`config.mk`:
```
export PLATFORM = ihp-sg13g2
export DESIGN_NAME = pong_rect_filler
export DESIGN_NICKNAME = d
export VERILOG_FILES = /design/src/rtl/pong_rect_filler.sv
export SDC_FILE = /design/constraint.sdc
export NUM_CORES = 1
export LEC_CHECK = 0
export ABC_AREA = 0
export BUFFER_PORTS_ARGS = -buffer_cell sg13g2_buf_2
export CORE_UTILIZATION = 33
export CTS_BUF_LIST = sg13g2_buf_4
export DETAILED_ROUTE_END_ITERATION = 10
export GPL_ROUTABILITY_DRIVEN = 0
export PLACE_DENSITY = 0.51
export SKIP_CTS_REPAIR_TIMING = 1
export SLEW_MARGIN = 40
export SYNTH_ARGS = -nofsm -noshare
export SYNTH_HDL_FRONTEND = slang
export SYNTH_SLANG_ARGS = --single-unit
```
`constraint.sdc`:
```
create_clock -name clk_clk -period 4.1 [get_ports clk_clk]
set_input_delay 1.23 -clock clk_clk [delete_from_list [all_inputs] [get_ports clk_clk]]
set_output_delay 1.23 -clock clk_clk [all_outputs]
set_load 0.05 [all_outputs]
```
`src/rtl/pong_rect_filler.sv`:
```
// Rectangle painter for the pong framebuffer: clips one rectangle command to the
// screen and issues one acknowledged 16-bit bridge write per pixel in raster order.
module pong_rect_filler #(
  parameter int          H_RES   = 320,
  parameter int          V_RES   = 240,
  parameter logic [26:0] FB_BASE = 27'h0,
  parameter int          TIMEOUT = 255
) (
  input  logic        clk_clk,
  input  logic        reset_reset_n,
  input  logic        cmd_start,
  input  logic [8:0]  cmd_x,
  input  logic [7:0]  cmd_y,
  input  logic [8:0]  cmd_w,
  input  logic [7:0]  cmd_h,
  input  logic [11:0] cmd_color,
  output logic        cmd_busy,
  output logic        cmd_done,
  output logic        cmd_error,
  output logic [26:0] bridge_memory_address,
  output logic [1:0]  bridge_memory_byte_enable,
  output logic        bridge_memory_read,
  output logic        bridge_memory_write,
  output logic [15:0] bridge_memory_write_data,
  input  logic        bridge_memory_acknowledge,
  input  logic [15:0] bridge_memory_read_data
);

  localparam logic [9:0]  H_LIM      = 10'(H_RES);
  localparam logic [8:0]  V_LIM      = 9'(V_RES);
  localparam logic [26:0] ROW_STRIDE = 27'(H_RES * 2);
  localparam logic [9:0]  CNT_LAST   = 10'(TIMEOUT - 1);

  typedef enum logic [2:0] {IDLE, SETUP, WRITE, GAP, DONE, ERR} state_e;

  state_e      state_q, state_d;
  logic [8:0]  x_q;
  logic [7:0]  y_q;
  logic [8:0]  w_q;
  logic [7:0]  h_q;
  logic [11:0] color_q;
  logic [8:0]  col_q;
  logic [7:0]  row_q;
  logic [9:0]  x_end_q;
  logic [8:0]  y_end_q;
  logic [26:0] addr_q;
  logic [26:0] row_addr_q;
  logic [9:0]  cnt_q;

  logic [9:0]  x_sum;
  logic [8:0]  y_sum;
  logic [9:0]  x_clip;
  logic [8:0]  y_clip;
  logic        empty;
  logic [31:0] first_pix;
  logic [26:0] first_addr;
  logic [9:0]  col_inc;
  logic [8:0]  row_inc;
  logic        last_col;
  logic        last_pix;
  logic        timeout_hit;
  logic        unused_rd;

  assign unused_rd = ^bridge_memory_read_data;

  assign x_sum       = {1'b0, x_q} + {1'b0, w_q};
  assign y_sum       = {1'b0, y_q} + {1'b0, h_q};
  assign x_clip      = (x_sum > H_LIM) ? H_LIM : x_sum;
  assign y_clip      = (y_sum > V_LIM) ? V_LIM : y_sum;
  assign empty       = (w_q == 9'd0) || (h_q == 8'd0) ||
                       ({1'b0, x_q} >= H_LIM) || ({1'b0, y_q} >= V_LIM);
  assign first_pix   = 32'(y_q) * 32'(H_RES) + 32'(x_q);
  assign first_addr  = FB_BASE + 27'(first_pix << 1);
  assign col_inc     = {1'b0, col_q} + 10'd1;
  assign row_inc     = {1'b0, row_q} + 9'd1;
  assign last_col    = (col_inc == x_end_q);
  assign last_pix    = last_col && (row_inc == y_end_q);
  assign timeout_hit = (cnt_q == CNT_LAST);

  always_ff @(posedge clk_clk or negedge reset_reset_n) begin
    if (!reset_reset_n) state_q <= IDLE;
    else                state_q <= state_d;
  end

  always_comb begin
    state_d = state_q;
    case (state_q)
      IDLE:  if (cmd_start) state_d = SETUP;
      SETUP: state_d = empty ? DONE : WRITE;
      WRITE: begin
        if (bridge_memory_acknowledge) state_d = last_pix ? DONE : GAP;
        else if (timeout_hit)          state_d = ERR;
      end
      GAP:   state_d = WRITE;
      DONE:  state_d = IDLE;
      ERR:   state_d = IDLE;
      default: state_d = IDLE;
    endcase
  end

  // Row start address is kept separately so row changes need no multiply.
  always_ff @(posedge clk_clk or negedge reset_reset_n) begin
    if (!reset_reset_n) begin
      x_q        <= '0;
      y_q        <= '0;
      w_q        <= '0;
      h_q        <= '0;
      color_q    <= '0;
      col_q      <= '0;
      row_q      <= '0;
      x_end_q    <= '0;
      y_end_q    <= '0;
      addr_q     <= '0;
      row_addr_q <= '0;
      cnt_q      <= '0;
    end else begin
      cnt_q <= '0;
      case (state_q)
        IDLE: begin
          if (cmd_start) begin
            x_q     <= cmd_x;
            y_q     <= cmd_y;
            w_q     <= cmd_w;
            h_q     <= cmd_h;
            color_q <= cmd_color;
          end
        end
        SETUP: begin
          col_q      <= x_q;
          row_q      <= y_q;
          x_end_q    <= x_clip;
          y_end_q    <= y_clip;
          addr_q     <= first_addr;
          row_addr_q <= first_addr;
        end
        WRITE: begin
          if (!bridge_memory_acknowledge) cnt_q <= cnt_q + 10'd1;
        end
        GAP: begin
          if (last_col) begin
            col_q      <= x_q;
            row_q      <= row_q + 8'd1;
            row_addr_q <= row_addr_q + ROW_STRIDE;
            addr_q     <= row_addr_q + ROW_STRIDE;
          end else begin
            col_q  <= col_q + 9'd1;
            addr_q <= addr_q + 27'd2;
          end
        end
        default: ;
      endcase
    end
  end

  always_comb begin
    bridge_memory_write       = (state_q == WRITE);
    bridge_memory_read        = 1'b0;
    bridge_memory_address     = bridge_memory_write ? addr_q : 27'd0;
    bridge_memory_write_data  = bridge_memory_write ? {4'h0, color_q} : 16'd0;
    bridge_memory_byte_enable = bridge_memory_write ? 2'b11 : 2'b00;
    cmd_busy                  = (state_q != IDLE);
    cmd_done                  = (state_q == DONE) || (state_q == ERR);
    cmd_error                 = (state_q == ERR);
  end

endmodule

```
==> impl_metrics.tcl <==
set metrics [dict create \
    worstPathRequired_ps 2870 \
    fin_util 0.3599 \
    synth-seq-cells 145 \
    p_per_area_nw_per_um2 386.8 \
    fin_skew_ps 14.25 \
    grt_remaining_overflow 0 \
    cts_inserted_buffers 49 \
    cpPeakStageDelay_ps 220 \
    crit_chain "nor2_1 > and2_1 > buf_1 > buf_1 > and2_1 > buf_2" \
    synth_top_cell_by_area "dfrbpq_1" \
    seq_area_frac_synth 0.3956 \
    dp.final_hpwl_um 28540 \
    fin_crit_sh 0.6777 \
    dp.cells 1319 \
    rr_worst_depth 10 \
    syn_area_um2 17960 \
    critPathBufInv 3 \
    min_path_type "reg2reg" \
    wl_metal3_um 16750 \
    synth_cells 1245 \
    die-area_um2 71960 \
    avgViaCountPerCell 6.221 \
    drtPass1Iterations 5 \
    area_delta_synth_final_pct 7.589 \
    wl_per_cell_um 26.74 \
    p_sw_w 0.002903 \
    drv_cap 0 \
    rrSetupSlack_ps 1590 \
    grt_max_degree 17 \
    fmax_mhz 359.9 \
    slew_violations 0 \
    cts.sinks 145 \
    dr_wl_metal4_um 518 \
    tap_cells 0 \
    antenna_left 0 \
    synthesis.yosys.warnings 1 \
    clockRootBuffer "buf_4" \
    arrival_ps 1550 \
    layout.nets 1436 \
    rsz0062_at_grt "no" \
    violations "fanout limit" \
    synth-main-ff-cell "dfrbpq_1" \
    clk_latency_ps 400 \
    synth_compound_area_frac 0.1633 \
    grt_pass1_vias 8877 \
    synthMostInstantiatedCell "o21ai_1" \
    avgSynthCellArea_um2 14.42 \
    antenna_cells 0 \
    setup_viol 0 \
    coreArea_um2 53680 \
    start_kind "flop" \
    die_w_um 268.3 \
    design_area_um2 19320 \
    p_clk_frac 0.114 \
    worstSetupPathType "reg2out" \
    final_hold_viol_count 0 \
    share_comb_of_total_power 0.471 \
    wl_metal2_um 19710 \
    portBuffers 93 \
    power_leakage_nw 2217 \
    grt_pass1_wl_um 58310 \
    switching_share 0.3885 \
    synthSimpleGateAreaFrac 0.2188 \
    start_util 0.3345 \
    clockBufferDepth 3 \
    drive_gt1_frac 0.1063 \
    first_iter_violations 427 \
    fp.dieH_um 268.3 \
    holdPathStages 2 \
    muxShareOfSynthArea 0.07084 \
    grt_use_total 0.06765 \
    seqPwrFrac 0.415 \
    cp-endpoint "bridge_memory_write_data[11]" \
    synth_top_area_frac 0.3956 \
    antenna_found_initial 0 \
    wl_um 36980 \
    num_rows 61 \
    peakVddDrop_mv 6.816 \
    htree_num_levels 5 \
    r2r-end "x_end_q[2]$_DFFE_PN0P_" \
    power.internal_w 0.004567 \
    status "complete, but fails checks" \
    path_max_fanout 8 \
    fin_crit_ps 2779 \
    synth_common_cells "148 x o21ai_1, 145 x dfrbpq_1, 111 x buf_1, 106 x nand2_1, 87 x nor2_1" \
    synth_comb_area_leader "simple AND/OR/NAND/NOR gates" \
    drv_fanout 1 \
    slew_headroom 0.8159 \
    synth_area_leaders "dfrbpq_1 40%, o21ai_1 7.5%, mux2_1 6.9%" \
    drcViolationCount 0 \
    vias 8604 \
    crit_path_start "state_q[0]$_DFFE_PN0P_" \
    synth_xor_area_frac 0.06953 \
    seq_area_um2 7103 \
    endpoint_kind "output pin" \
    crit_path_top_delay_cell "dfrbpq_1" \
    regToRegStartpoint "w_q[1]$_DFFE_PN0P_" \
    worst_pin_slew_ps 461.6 \
    cp.depth 6 \
    synth_cell_type_count 35 \
    final_cells 1383 \
    tns_ps 0 \
    postPlaceCellArea_um2 18530 \
    cts_tree "built" \
    cpLargestDelayFamily "buffers and inverters" \
    clk_pin_slew_ps 40 \
    multi_input_comb_area_um2 9382 \
    io_pins 116 \
    fillers 3546 \
]
## registers in the layout, indices dropped and copies added (netlist names)
signal / cells
y_q: 8
w_q: 9
state_q: 3
col_q: 9
row_q: 8
color_q: 12
x_q: 9
h_q: 8
row_addr_q: 26
x_end_q: 9
y_end_q: 8
cnt_q: 10
addr_q: 26
## worst min-delay path, cell delays in order, from the launching register on
cell and delay [ps]:
dfrbpq_1 180, a21oi_1 50, a21oi_1 30
## layout by cell type, fill, tap and decap left out, drive strengths merged
cell type  instances
a21o              19
nand3b             9
dfrbpq           145
o21ai            148
nand3             43
and3              10
nor2              88
mux2              68
xnor2             58
and2              73
buf              255
nor2b             17
inv               76
and4               6
a22oi             39
a21oi             74
nor3              31
a221oi            17
tielo              6
nand2            106
xor2              28
nor4              17
or2               11
mux4               1
nand2b            18
or3                3
or4                2
nand4             15
## metal layers
metal,part of all wire,track usage,vias up
Metal5,0,0,-
Metal4,0.014,0.0002389,0
Metal3,0.45,0.1120,99
Metal2,0.53,0.1634,3899
Metal1,-,-,4606
## stage by stage
stage          total power (W)  setup slack, ps  hold slack [ps]
2_1_floorplan         0.005841             1778            261.2
3_3_place_gp          0.006620             1587            273.0
3_5_place_dp          0.006656             1586            277.7
4_1_cts               0.007524             1231            290.9
5_1_grt               0.008051             1127            310.5
6_report              0.007472             1321            287.8
## cell families after synthesis
logic type,count (synthesis)
compound gates,297
xor+xnor,86
buf+inv,198
flops,145
mux,69
other cells,1
simple gates,449
## worst min-delay path by stage
stage                              start                   endpoint  slack [ps]
6_report            row_q[5]$_DFFE_PN0P_       row_q[5]$_DFFE_PN0P_         290
2_1_floorplan       row_q[5]$_DFFE_PN0P_       row_q[5]$_DFFE_PN0P_         260
3_3_place_gp   row_addr_q[3]$_DFFE_PN0P_  row_addr_q[3]$_DFFE_PN0P_         270
5_1_grt             row_q[5]$_DFFE_PN0P_       row_q[5]$_DFFE_PN0P_         310
3_5_place_dp        row_q[5]$_DFFE_PN0P_       row_q[5]$_DFFE_PN0P_         280
4_1_cts             row_q[5]$_DFFE_PN0P_       row_q[5]$_DFFE_PN0P_         290
## cell type report
class	instances	share of cell area
clock buffers	49	0.03682
clock inverters	15	0.004227
inverters	61	0.01719
multi-input cells	901	0.4857
flip-flops and latches	145	0.3677
tie cells	6	0.002254
repair buffers	206	0.08613
## power by group through the flow
stage / clock network (W) / registers (W) / logic [W]
after floorplan: 0 / 0.00286 / 0.00298
after global placement: 0 / 0.00312 / 0.00350
after detailed placement: 0 / 0.00313 / 0.00352
after CTS: 0.000874 / 0.00311 / 0.00354
after global routing: 0.000937 / 0.00318 / 0.00394
final: 0.000854 / 0.00310 / 0.00352
Power figures use the tool's default switching activity.
